--- src/rtl/fifo_pkg.sv ---
// Shared defaults and types for the single-clock FIFO.
package fifo_pkg;

  localparam int unsigned DEF_WIDTH       = 8;
  localparam int unsigned DEF_DEPTH       = 16;
  localparam int unsigned DEF_ADDR_WIDTH  = 4;
  localparam int unsigned DEF_COUNT_WIDTH = DEF_ADDR_WIDTH + 1;

  // Encoded as {write_accepted, read_accepted}.
  typedef enum logic [1:0] {
    OP_IDLE  = 2'b00,
    OP_READ  = 2'b01,
    OP_WRITE = 2'b10,
    OP_BOTH  = 2'b11
  } op_e;

  function automatic int unsigned count_width(input int unsigned addr_width);
    return addr_width + 1;
  endfunction

endpackage

--- src/rtl/fifo_mem.sv ---
// Simple dual-port RAM: one write port, one registered read port.
module fifo_mem
  import fifo_pkg::*;
#(
  parameter int unsigned WIDTH      = DEF_WIDTH,
  parameter int unsigned ADDR_WIDTH = DEF_ADDR_WIDTH
) (
  input  logic                  clk,
  input  logic                  rst_n,
  input  logic                  wr_en,
  input  logic [ADDR_WIDTH-1:0] wr_addr,
  input  logic [WIDTH-1:0]      wr_data,
  input  logic                  rd_en,
  input  logic [ADDR_WIDTH-1:0] rd_addr,
  output logic [WIDTH-1:0]      rd_data
);

  localparam int unsigned DEPTH = 1 << ADDR_WIDTH;

  logic [WIDTH-1:0] mem [DEPTH];

  // Storage is deliberately not reset; only the read register is.
  always_ff @(posedge clk) begin
    if (wr_en) mem[wr_addr] <= wr_data;
  end

  always_ff @(posedge clk or negedge rst_n) begin
    if (!rst_n)     rd_data <= '0;
    else if (rd_en) rd_data <= mem[rd_addr];
  end

endmodule

--- src/rtl/fifo.sv ---
// Single-clock FIFO: pointers, occupancy count, flags and accept logic around fifo_mem.
module fifo
  import fifo_pkg::*;
#(
  parameter int unsigned WIDTH      = DEF_WIDTH,
  parameter int unsigned DEPTH      = DEF_DEPTH,
  parameter int unsigned ADDR_WIDTH = DEF_ADDR_WIDTH
) (
  input  logic             clk,
  input  logic             rst_n,
  input  logic [WIDTH-1:0] data_in,
  input  logic             write_enable,
  input  logic             read_enable,
  output logic [WIDTH-1:0] data_out,
  output logic             full,
  output logic             empty
);

  localparam int unsigned CW = count_width(ADDR_WIDTH);
  localparam logic [CW-1:0] FULL_COUNT = CW'(DEPTH);

  if (DEPTH != (1 << ADDR_WIDTH)) begin : g_depth_check
    $fatal(1, "fifo: DEPTH must equal 2**ADDR_WIDTH");
  end

  logic [ADDR_WIDTH-1:0] wr_ptr;
  logic [ADDR_WIDTH-1:0] rd_ptr;
  logic [CW-1:0]         count;
  logic                  wr_acc;
  logic                  rd_acc;
  op_e                   op;

  assign full  = (count == FULL_COUNT);
  assign empty = (count == '0);

  // A write while full is still accepted when a read frees the slot the same cycle.
  always_comb begin
    rd_acc = read_enable && !empty;
    wr_acc = write_enable && (!full || rd_acc);
    op     = op_e'({wr_acc, rd_acc});
  end

  always_ff @(posedge clk or negedge rst_n) begin
    if (!rst_n) begin
      wr_ptr <= '0;
      rd_ptr <= '0;
      count  <= '0;
    end else begin
      if (wr_acc) wr_ptr <= wr_ptr + 1'b1;
      if (rd_acc) rd_ptr <= rd_ptr + 1'b1;
      case (op)
        OP_WRITE: count <= count + 1'b1;
        OP_READ:  count <= count - 1'b1;
        default:  count <= count;
      endcase
    end
  end

  fifo_mem #(
    .WIDTH      (WIDTH),
    .ADDR_WIDTH (ADDR_WIDTH)
  ) u_mem (
    .clk     (clk),
    .rst_n   (rst_n),
    .wr_en   (wr_acc),
    .wr_addr (wr_ptr),
    .wr_data (data_in),
    .rd_en   (rd_acc),
    .rd_addr (rd_ptr),
    .rd_data (data_out)
  );

`ifndef SYNTHESIS
  a_count_range: assert property (@(posedge clk) disable iff (!rst_n) count <= FULL_COUNT);
  a_flags_excl:  assert property (@(posedge clk) disable iff (!rst_n) !(full && empty));
`endif

endmodule

--- config.mk ---
export PLATFORM = ihp-sg13g2
export DESIGN_NAME = fifo
export DESIGN_NICKNAME = d
export VERILOG_FILES = /design/src/rtl/fifo_pkg.sv /design/src/rtl/fifo_mem.sv /design/src/rtl/fifo.sv
export SDC_FILE = /design/constraint.sdc
export NUM_CORES = 1
export LEC_CHECK = 0
export ABC_AREA = 1
export BUFFER_PORTS_ARGS = -buffer_cell sg13g2_buf_4
export CORE_UTILIZATION = 45
export DETAILED_ROUTE_END_ITERATION = 8
export GPL_TIMING_DRIVEN = 0
export MAX_ROUTING_LAYER = Metal4
export PLACE_DENSITY_LB_ADDON = 0.3
export SLEW_MARGIN = 40
export SYNTH_ARGS = -nofsm -noshare
export SYNTH_HDL_FRONTEND = slang
export SYNTH_HIERARCHICAL = 1
export SYNTH_SLANG_ARGS = --single-unit
export TNS_END_PERCENT = 20
--- constraint.sdc ---
create_clock -name clk -period 2 [get_ports clk]
set_clock_uncertainty 0.1 [all_clocks]
set_input_delay 0.2 -clock clk [delete_from_list [all_inputs] [get_ports clk]]
set_output_delay 0.2 -clock clk [all_outputs]
set_load 0.01 [all_outputs]
Word-level counts from Yosys, hierarchy flattened
Memory sizes are Yosys's and may differ from the RTL's. A register that Yosys moved wholly into a read port is not among the register bits.
Index checks and enable logic that the tools add are counted.
{"block": "word_totals", "output_inout_bits": 10, "inputBits": 12, "mem_count": 1, "latch_bits": 0, "ff_bits": 13, "ram_bits": 128, "rom_bits": 0, "elab_cells": 22}
{"name": "u_mem.mem", "depth": 16, "width": 8, "rd": 1, "rd_ports_with_merged_regs": 1, "write_ports": 1, "line_no": "fifo_mem.sv:20", "source": "logic [WIDTH-1:0] mem [DEPTH];"}
{"block": "classes", "multipliers": 0, "div": 0, "shift": 0, "n_eq_ne": 3, "addsub": 4, "magnitude_cmp": 0, "bitwise": 0, "reduce_logical": 8, "n_mux": 3}
{"cell": "$pmux W5 S2", "n": 1}
{"cell": "$add A4 B1 Y4 const B", "n": 2}
{"cell": "$add A5 B1 Y5 const B", "n": 1}
{"cell": "$eq A5 B5 Y1 const B", "n": 1}
{"cell": "$logic_not A5 Y1", "n": 1}
{"cell": "$sub A5 B1 Y5 const B", "n": 1}
{"cell": "$logic_not A1 Y1", "n": 3}
{"cell": "$eq A2 B1 Y1 const B", "n": 1}
{"cell": "$eq A2 B2 Y1 const B", "n": 1}
{"cell": "$logic_and A1 B1 Y1", "n": 2}
{"cell": "$mux W1", "n": 2}
{"cell": "$reduce_bool A2 Y1", "n": 1}
{"cell": "$logic_or A1 B1 Y1", "n": 1}

Logic depth before layout (Yosys ltp)
Gate-level depths: netlist of the first run.
{"block": "logic_depth", "ltp_word": 7, "ltp_mapped": 12, "depth_no_buf": 11}

Modules after synthesis
Netlist of the first run, hierarchy kept.
{"module": "fifo_mem", "cells_each": 812, "n_inst": 1, "area_each_um2": 12448.6}
{"module": "fifo", "cells_each": 73, "n_inst": 1, "area_each_um2": 1208.4}

Worst setup path after synthesis of the first run
No wires, ideal clock.
{"block": "synth_timing", "path_kind": "register to register", "startpoint": "register count[0]", "endpoint": "memory u_mem/mem[1][5] (netlist bit)", "t_arrival_ps": 1126, "period_less_slack_ps": 1355, "path_slack_ps": 645, "stages_incl_launch_ff": 13, "path_cell_list": "dfrbpq_1 -> nor2_2 -> nand2_1 -> nor2_1 -> nand2b_1 -> nand2_2 -> inv_1 -> nand3_1 -> nand2b_1 -> buf_4 -> buf_8 -> nand2_1 -> o21ai_1"}
{"block": "synth_via", "elab_cells_between_ends": 9, "cone_classes": "eq/ne (1); mux (2); reduce/logical (6)"}
{"item": "from (decl)", "line_no": "fifo.sv:28", "source": "logic [CW-1:0] count;"}
{"item": "from (signal assigned)", "line_no": "fifo.sv:52", "source": "OP_WRITE: count <= count + 1'b1;"}
{"item": "from (signal assigned)", "line_no": "fifo.sv:53", "source": "OP_READ: count <= count - 1'b1;"}
{"item": "from (signal assigned)", "line_no": "fifo.sv:54", "source": "default: count <= count;"}
{"item": "$eq A5 B5 Y1", "line_no": "fifo.sv:33", "source": "assign full = (count == FULL_COUNT);"}
{"item": "net full", "line_no": "fifo.sv:15", "source": "output logic full,"}
{"item": "$logic_not A1 Y1", "line_no": "fifo.sv:39", "source": "wr_acc = write_enable && (!full || rd_acc);"}
{"item": "$logic_or A1 B1 Y1", "line_no": "fifo.sv:39"}
{"item": "$logic_and A1 B1 Y1", "line_no": "fifo.sv:39"}
{"item": "net wr_acc", "line_no": "fifo.sv:29", "source": "logic wr_acc;"}
{"item": "$mux W1", "line_no": "fifo_mem.sv:24", "source": "if (wr_en) mem[wr_addr] <= wr_data;"}
{"item": "$mux W1 (not written as such)", "line_no": "fifo_mem.sv:24"}
{"item": "to (decl)", "line_no": "fifo_mem.sv:20"}
The timed path passes the listed nets, and every way through them passes these cells.

==> results of run 1 <==
## layer usage
metal	GRT usage [%]	up-vias	routed length (um)
Metal1	-	3354	-
Metal3	14.3	236	13000
Metal4	0.411	0	2160
Metal2	23.7	2956	15100
Metal5	-	-	0
## state kept, by name (all words and copies together) (netlist names)
signal         flops
rd_ptr             4
count              5
u_mem/rd_data      8
wr_ptr             4
u_mem/mem        128
## worst paths after layout
path | from | endpoint | depth (start not counted)
max reg2reg | rd_ptr[0] | u_mem/rd_data[2] | 11
min reg2reg | rd_ptr[3] | rd_ptr[3] | 1
min | data_in[4] | u_mem/mem[7][4] | 3
max in group asynchronous | rst_n | count[2] | 4
max | rd_ptr[0] | u_mem/rd_data[2] | 11
min in group asynchronous | rst_n | u_mem/rd_data[7] | 3
## cells in the mapped netlist (2+ instances only)
cell	n
a21oi_1	31
a21oi_2	3
buf_1	13
buf_2	6
buf_4	20
buf_8	14
dfrbpq_1	149
inv_1	57
inv_4	4
nand2_1	285
nand2_2	17
nand2b_1	24
nand3_1	76
nand3b_1	2
nor2_1	27
nor2_2	13
nor2b_1	8
nor3_1	2
nor3_2	2
o21ai_1	116
xnor2_1	9
xor2_1	2
## final cells by class
type                    instances  area (um^2)  share of cell area (%)
clock buffers                  49         1500                    8.85
plain buffers                  53          769                    4.53
multi-input cells             620         5220                    30.7
tie cells                     128          929                    5.47
inverters                      62          363                    2.13
flip-flops and latches        149         7300                    42.9
repair buffers                 84          853                    5.02
clock inverters                11         59.9                   0.352
## logic make-up (layout without fill, tap and decap cells)
group,Yosys count,count (layout)
other,1,128
flip-flops,149,149
buffers and inverters,115,259
XOR/XNOR,11,11
AND/OR/NAND/NOR,458,458
AO/OA/AOI/OAI,151,151
## worst max-delay path, delay by kind of cell (launching register included)
family,cells,cell delay [ns]
buf+inv,5,0.83
simple gates,6,0.58
flops,1,0.24
## power breakdown
group          internal [mW]  total [mW]  switching [mW]
combinational           1.58        3.88            2.30
sequential              6.00        6.52           0.518
clock                   2.39        3.45            1.06
## cells in the final DEF (no fill, tap or decap), drive strengths merged
master         n
buf          177
dlygate4sd3    9
nor4           1
nor3           4
dfrbpq       149
nand3         76
xor2           2
and3           1
nand2b        24
nand2        302
inv           73
nor2          40
tiehi        128
xnor2          9
a21oi         34
nand3b         2
o21ai        116
a21o           1
nor2b          8
## through the flow
stage	cell area, um^2	setup WS [ns]	total power [mW]	std cells
after CTS	17000	0.0599	13.8	1155
after floorplan	14600	0.645	8.99	1012
after global placement	14900	0.331	10.1	1033
final	17000	0.128	13.8	1156
after detailed placement	15300	0.0872	10.4	1086
after global routing	17000	0.0166	14.5	1156
## timing repair
action | CTS | global route
hold buffers | 9 | 0
hold endpoints to repair | 12 | 0
setup buffers | 0 | 1
endpoints found under the setup margin | 0 | 36
gates resized for setup | 0 | 2
==> metrics.cfg, run 1 <==
[route]
drtIter0Drc=474
ant_nets=0
drt-pass1-iter-count=5
detail_route.wl_per_cell_um=26.2
drc=0
vias=6546
finalWirelength_mm=30.3
viasPerCell=5.66

[logic_synthesis]
ys_seq_area_share_pct=53.4
yosys.area_share.simple_pct=26.9
synth_top_area_share_pct=53.4
synthFlopType=dfrbpq_1
synth_xor_area_share_pct=1.17
synth_cell_types=27
muxShareOfSynthArea_pct=0
synth_area_leaders=dfrbpq_1 53%, nand2_1 15%, o21ai_1 7.7%, nand3_1 5.0%, buf_8 2.4%
synth_area_per_cell_um2=15.4
synth_seq_cells=149
synth_compound_area_share_pct=10.2
synth_comb_area_leader=simple AND/OR/NAND/NOR gates
synth_area_leader_cell=dfrbpq_1
yosys_warnings=4
syn_inst=885
synth_area_um2=13700

[floorplanning]
io_pins=22
fp-row-count=45
nWellTaps=0
die-width_um=209
core_um2=29600
initial_utilization_pct=46.2
dieArea_um2=43800
die_h_um=209

[cells_and_area]
syn_to_final_growth_pct=24.5
drive_above_1_share_pct=13.2
final_util_pct=57.5
nNetsFinal=1159
nFillCells=1613
antenna_cells=0

[global_route]
grt_pass1_wl_mm=45.8
grt_max_degree=17
antenna_found_initial=0
grt_pass1_vias=6458
gr-usage-all-layers_pct=13.0
grt_overflow=0

[clocking]
cts_tree=done
cts_sinks=149
h-tree-depth=5
cts.clk_slew.worst_paths_ns=0.03
root_buffer=buf_8
clock_path_buffers=3
clk_latency_ns=0.38
cts_buffers=49

[timing]
drv_fanout=1
slew_violations=0
setup_tns_ns=0
worst_pin_slew_ns=0.318
rsz0062_at_grt=false
setup_viol=0
fin_hold_ws_ns=0.0585
fin_crit_ns=1.87
hold_viol=0
period_share_pct=93.6
relSlewSlack_pct=87.3
fmax_mhz=534

[worst_setup_path]
cpMostUsedCell=nand2_1
start_kind=flip-flop
cpPeakStageDelay_ns=0.24
ff2ff_setup_slack_ns=0.13
crit_path_end_kind=flip-flop
cp_max_fo=8
crit_chain=buf_8 > buf_8 > buf_1 > buf_4 > buf_1 > nand3_1 > nand2_1 > nand3_1 > nand2_1 > nand2_1 > nand2_1
critPathArrivalTime_ns=2.03
worstSetupPathType=flip-flop to flip-flop
cp.required_ns=2.16
critPathSlowestCell=dfrbpq_1

[run]
drv_cap=0

[placement]
port_buffers=21
gp_congestion=0.557
hpwl_mm=22.8

[min_path]
min_path_type=primary input to flip-flop

[outcome]
status=finished, violations left
violations=max-fanout violations

[power]
power_density_nw_per_um2=815
leakagePower_nw=894
max-vdd-ir-drop_v=0.0310

No activity file was read; power rests on OpenSTA's default activity.
==> run 2: changes to the inputs <==
--- a/config.mk
+++ b/config.mk
@@ -7,7 +7,9 @@
 export LEC_CHECK = 0
 export ABC_AREA = 1
 export BUFFER_PORTS_ARGS = -buffer_cell sg13g2_buf_4
+export CORE_MARGIN = 20
 export CORE_UTILIZATION = 45
+export CTS_CLUSTER_SIZE = 6
 export DETAILED_ROUTE_END_ITERATION = 8
 export GPL_TIMING_DRIVEN = 0
 export MAX_ROUTING_LAYER = Metal4
==> metrics.cfg, run 2 (synthesized netlist as in run 1, its figures left out) <==
[floorplanning]
core_um2=29600
initial_utilization_pct=46.2
nWellTaps=0
io_pins=22
die_h_um=214
dieArea_um2=45900
fp-row-count=45
die-width_um=214

[cells_and_area]
final_common_cell=nand2_1
syn_to_final_growth_pct=24.5
largest_registers=u_mem/mem: 128 flops, u_mem/rd_data: 8 flops, count: 5 flops
layout_common_cells=285 x nand2_1, 149 x dfrbpq_1, 128 x tiehi
antenna_cells=0
largest_register=u_mem/mem
drive_above_1_share_pct=13.1
largest_reg_flops=128
nNetsFinal=1162

[timing]
drv_fanout=1
period_share_pct=91.7
fmax_mhz=545
slew_violations=0
layout_setup_ws_ns=0.166
hold_viol=0
setup_viol=0
worst_pin_slew_ns=0.295
setup_tns_ns=0
rsz0062_at_grt=false
relSlewSlack_pct=88.2
fin_crit_ns=1.83

[global_route]
gr-usage-all-layers_pct=12.4
grt_max_degree=17
antenna_found_initial=0
grt_pass1_wl_mm=44.8
grt_pass1_vias=6461
grt_overflow=0

[worst_setup_path]
critPathArrivalTime_ns=1.99
crit_path_end_kind=flip-flop
cp.required_ns=2.16
worstSetupPathType=flip-flop to flip-flop
r2r_cells=11
start_kind=flip-flop
cp_max_fo=8

[route]
wl_metal4_mm=2.23
drtIter0Drc=437
finalWirelength_mm=30.1
wl_metal3_mm=13.0
detail_route.wl_per_cell_um=25.9
drc=0
ant_nets=0
vias=6603
viasPerCell=5.70
drt-pass1-iter-count=4
metal2Wirelength_mm=14.9

[placement]
hpwl_mm=22.6
gp_congestion=0.564
dp_worst_setup_slack_ns=0.0912
port_buffers=21

[power]
max-vdd-ir-drop_v=0.0324
leakagePower_nw=893
switching_share_pct=27.9
cell_internal_pwr_mw=9.97
comb_power_share_pct=28.0
power_density_nw_per_um2=813
p_switching_mw=3.86
clkPwrFrac_pct=24.9
power.share.sequential_pct=47.1

[clocking]
root_buffer=buf_8
cts_buffers=49
cts_sinks=149
clk_latency_ns=0.38
cts.clk_slew.worst_paths_ns=0.03
cts_tree=done
clock_path_buffers=3
h-tree-depth=5

[min_path]
whs_path_depth=3
min_path_type=primary input to flip-flop

[outcome]
status=finished, violations left
violations=max-fanout violations

[run]
drv_cap=0

-- run 2: through the flow --
step | total power [mW] | hold WS [ns] | cell area [um^2] | instances | utilization [%]
global route | 14.5 | 0.0142 | 17000 | 1159 | 57.5
finish | 13.8 | 0.0380 | 17000 | 1159 | 57.5
global placement | 10.0 | 0.173 | 14900 | 1033 | 50.4
detailed placement | 10.3 | 0.177 | 15300 | 1085 | 51.6
floorplan | 8.99 | 0.158 | 14600 | 1012 | -
CTS | 13.8 | 0.0179 | 17000 | 1153 | 57.4
-- run 2: worst paths after layout --
| path | slack [ns] | end | start |
|---|---|---|---|
| worst max-delay path | 0.17 | u_mem/rd_data[3] | rd_ptr[2] |
| worst min-delay path | 0.04 | u_mem/mem[1][4] | data_in[4] |
| worst max register to register | 0.17 | u_mem/rd_data[3] | rd_ptr[2] |
| worst min register to register | 0.18 | rd_ptr[3] | rd_ptr[3] |
| max in group asynchronous | 1.38 | rd_ptr[0] | rst_n |
| min in group asynchronous | 0.12 | u_mem/rd_data[7] | rst_n |
-- run 2: layout make-up --
class / count / area (um^2)
buffer: 53 / 769
clock buffer: 49 / 1500
clock inverter: 11 / 59.9
fill: 1602 / 12500
inverter: 62 / 363
multi-input combinational: 620 / 5220
sequential: 149 / 7300
tie: 128 / 929
timing repair buffer: 87 / 864
-- run 2: repair_timing --
action	in CTS	in global routing
hold endpoints to repair	11	0
gates resized for setup	0	1
hold buffers	8	0
setup buffers	0	6
setup endpoints to repair	0	25
-- run 2: power by group through the flow --
stage / Clock [mW] / Sequential [mW] / Combinational (mW)
global route: 3.62 / 6.63 / 4.29
floorplan: 0 / 6.39 / 2.60
detailed placement: 0 / 6.55 / 3.78
global placement: 0 / 6.51 / 3.53
finish: 3.44 / 6.52 / 3.87
CTS: 3.46 / 6.52 / 3.82
-- run 2: critical path: stages, from the launching register on --
cell and delay (ns):
dfrbpq_1 0.22, buf_8 0.11, buf_8 0.07, buf_1 0.22, buf_4 0.20, buf_1 0.22
o21ai_1 0.15, nand2_1 0.07, nand3_1 0.15, nand2_1 0.11, nand2_1 0.07, nand2_1 0.03
-- run 2: metal layers --
layer / global-route usage (%) / up-vias / part of all wire [%]
Metal5: - / - / 0
Metal4: 0.398 / 0 / 7.4
Metal3: 13.9 / 274 / 43
Metal2: 22.4 / 2957 / 49
Metal1: - / 3372 / -
==> run 3: changes to the inputs <==
--- a/config.mk
+++ b/config.mk
@@ -5,7 +5,6 @@
 export SDC_FILE = /design/constraint.sdc
 export NUM_CORES = 1
 export LEC_CHECK = 0
-export ABC_AREA = 1
 export BUFFER_PORTS_ARGS = -buffer_cell sg13g2_buf_4
 export CORE_MARGIN = 20
 export CORE_UTILIZATION = 45
==> metrics.cfg, run 3 <==
[worst_setup_path]
ff2ff_setup_slack_ns=0.21
path_buf_inv=6
worstSetupPathType=flip-flop to flip-flop
crit_chain=buf_16 > buf_2 > buf_16 > buf_4 > buf_8 > buf_2 > mux4_1 > mux2_1
cp_max_fo=8
cp.required_ns=2.15
start_kind=flip-flop
critPathSlowestCell=mux4_1
cpPeakStageDelay_ns=0.27
crit_family=buffers and inverters
critPathArrivalTime_ns=1.94
crit_path_end_kind=flip-flop

[clocking]
cts_sinks=149
root_buffer=buf_8
clock_path_buffers=3
cts.clk_slew.worst_paths_ns=0.03
postCtsSetupBuffers=0
h-tree-depth=5
clk_latency_ns=0.37
cts_buffers=49
cts_tree=done

[power]
power_density_nw_per_um2=849
power.total_mw=13.6
max-vdd-ir-drop_v=0.00829
leakagePower_nw=903

[timing]
drv_fanout=1
rsz0062_at_grt=false
worst_pin_slew_ns=0.442
slew_violations=0
relSlewSlack_pct=82.4
fin_hold_ws_ns=0.0145
setup_viol=0
setup_tns_ns=0
fin_crit_ns=1.79
fmax_mhz=560
period_share_pct=89.3
hold_viol=0

[floorplanning]
nWellTaps=0
core_um2=28300
fp-row-count=44
die-width_um=210
dieArea_um2=44300
io_pins=22
initial_utilization_pct=46.2
die_h_um=210

[cells_and_area]
largest_reg_flops=128
layout_common_cells=149 x dfrbpq_1, 140 x mux2_1, 128 x tiehi
final_common_cell=dfrbpq_1
syn_to_final_growth_pct=22.2
largest_registers=u_mem/mem: 128 flops, u_mem/rd_data: 8 flops, count: 5 flops
nNetsFinal=743
antenna_cells=0
drive_above_1_share_pct=15.4
largest_register=u_mem/mem

[global_route]
grt_overflow=0
antenna_found_initial=0
grtUsagemetal4_pct=0.0199
use_metal3_pct=11.8
grt-busiest-layer=Metal2
gr-usage-all-layers_pct=10.3
grtUsagemetal2_pct=18.7
grt_pass1_wl_mm=36.8
grt_max_degree=17
grt_pass1_vias=4967

[placement]
gp_congestion=0.576
hpwl_mm=17.0
port_buffers=12

[logic_synthesis]
synth_cell_types=33
synth_common_cells=149 x dfrbpq_1, 140 x mux2_1, 27 x mux4_1, 21 x nand2_1, 18 x nand3_1
synth_area_um2=13100
yosysMostFrequentCell=dfrbpq_1
yosys_warnings=4
synth_area_per_cell_um2=25.5
synth_area_leader_cell=dfrbpq_1
synth_top_area_share_pct=55.9
syn_inst=513
ys_seq_area_share_pct=55.9
synth_area_leaders=dfrbpq_1 56%, mux2_1 19%, mux4_1 7.9%, buf_8 2.3%, buf_4 1.8%
synthFlopType=dfrbpq_1
synth_seq_cells=149

[route]
drt-pass1-iter-count=4
detail_route.wl_per_cell_um=32.5
vias=4463
viasPerCell=6.03
drtIter0Drc=267
finalWirelength_mm=24.1
ant_nets=0
drc=0

[run]
drv_cap=0

[outcome]
violations=max-fanout violations
status=finished, violations left

[min_path]
min_path_type=primary input to flip-flop

run 3: cell types whose count changed after synthesis, sizes merged, moves of 5 or more:
| cell | previous run | this run |
|---|---|---|
| nand2 | 302 | 22 |
| nand3 | 76 | 18 |
| nor2 | 40 | 17 |
| inv | 62 | 4 |
| nand4 | 0 | 8 |
| mux4 | 0 | 27 |
| mux2 | 0 | 140 |
| a22oi | 0 | 5 |
| a21oi | 34 | 5 |
| o21ai | 116 | 8 |
run 3: cell type report:
cell class	instances	area (um^2)
clock buffer	49	1500
inverter	4	21.8
multi-input combinational	310	4980
timing repair buffer	40	412
fill	1385	12300
clock inverter	11	59.9
buffer	49	762
sequential	149	7300
tie	128	929
run 3: cell families (layout without fill, tap and decap cells):
kind of cell,count (synthesis),after routing,share of synthesized area (%)
other cells,1,128,0.0555
compound gates,18,18,1.32
simple gates,114,114,8.23
mux,167,167,27.3
flops,149,149,55.9
xor+xnor,11,11,1.22
buf+inv,53,153,6.00
run 3: final timing paths:
check,from,end,cells past startpoint
worst max-delay path,rd_ptr[0],u_mem/rd_data[1],8
worst min-delay path,data_in[7],u_mem/mem[4][7],2
worst max register to register,rd_ptr[0],u_mem/rd_data[1],8
worst min register to register,rd_ptr[3],rd_ptr[3],1
max in group asynchronous,rst_n,rd_ptr[3],4
min in group asynchronous,rst_n,u_mem/rd_data[0],2
run 3: stage by stage:
stage	instance area (um^2)	worst slack, ns	instances	utilization (%)
finish	16000	0.214	740	56.5
global route	16000	0.0845	740	56.5
CTS	16000	0.0530	740	56.5
detailed placement	14400	-0.388	678	50.8
global placement	14200	0.449	652	50.1
floorplan	14000	0.696	640	-
run 3: power by group:
group          internal [mW]  switching, mW
logic                   2.20           1.34
registers               6.01          0.577
clock network           2.39           1.05
total                   10.6           2.97
run 3: layer usage:
metal / wire, um / share of wire [%]
Metal2: 12900 / 54
Metal3: 10600 / 44
Metal5: 0 / 0
Metal4: 566 / 2.4
run 3: what timing repair did:
item                                    4_1_cts  5_1_grt
endpoints found under the hold margin         4        0
pin swaps                                     0        0
endpoints found under the setup margin        8        5
gates resized for setup                       5        2
hold buffers                                  2        0
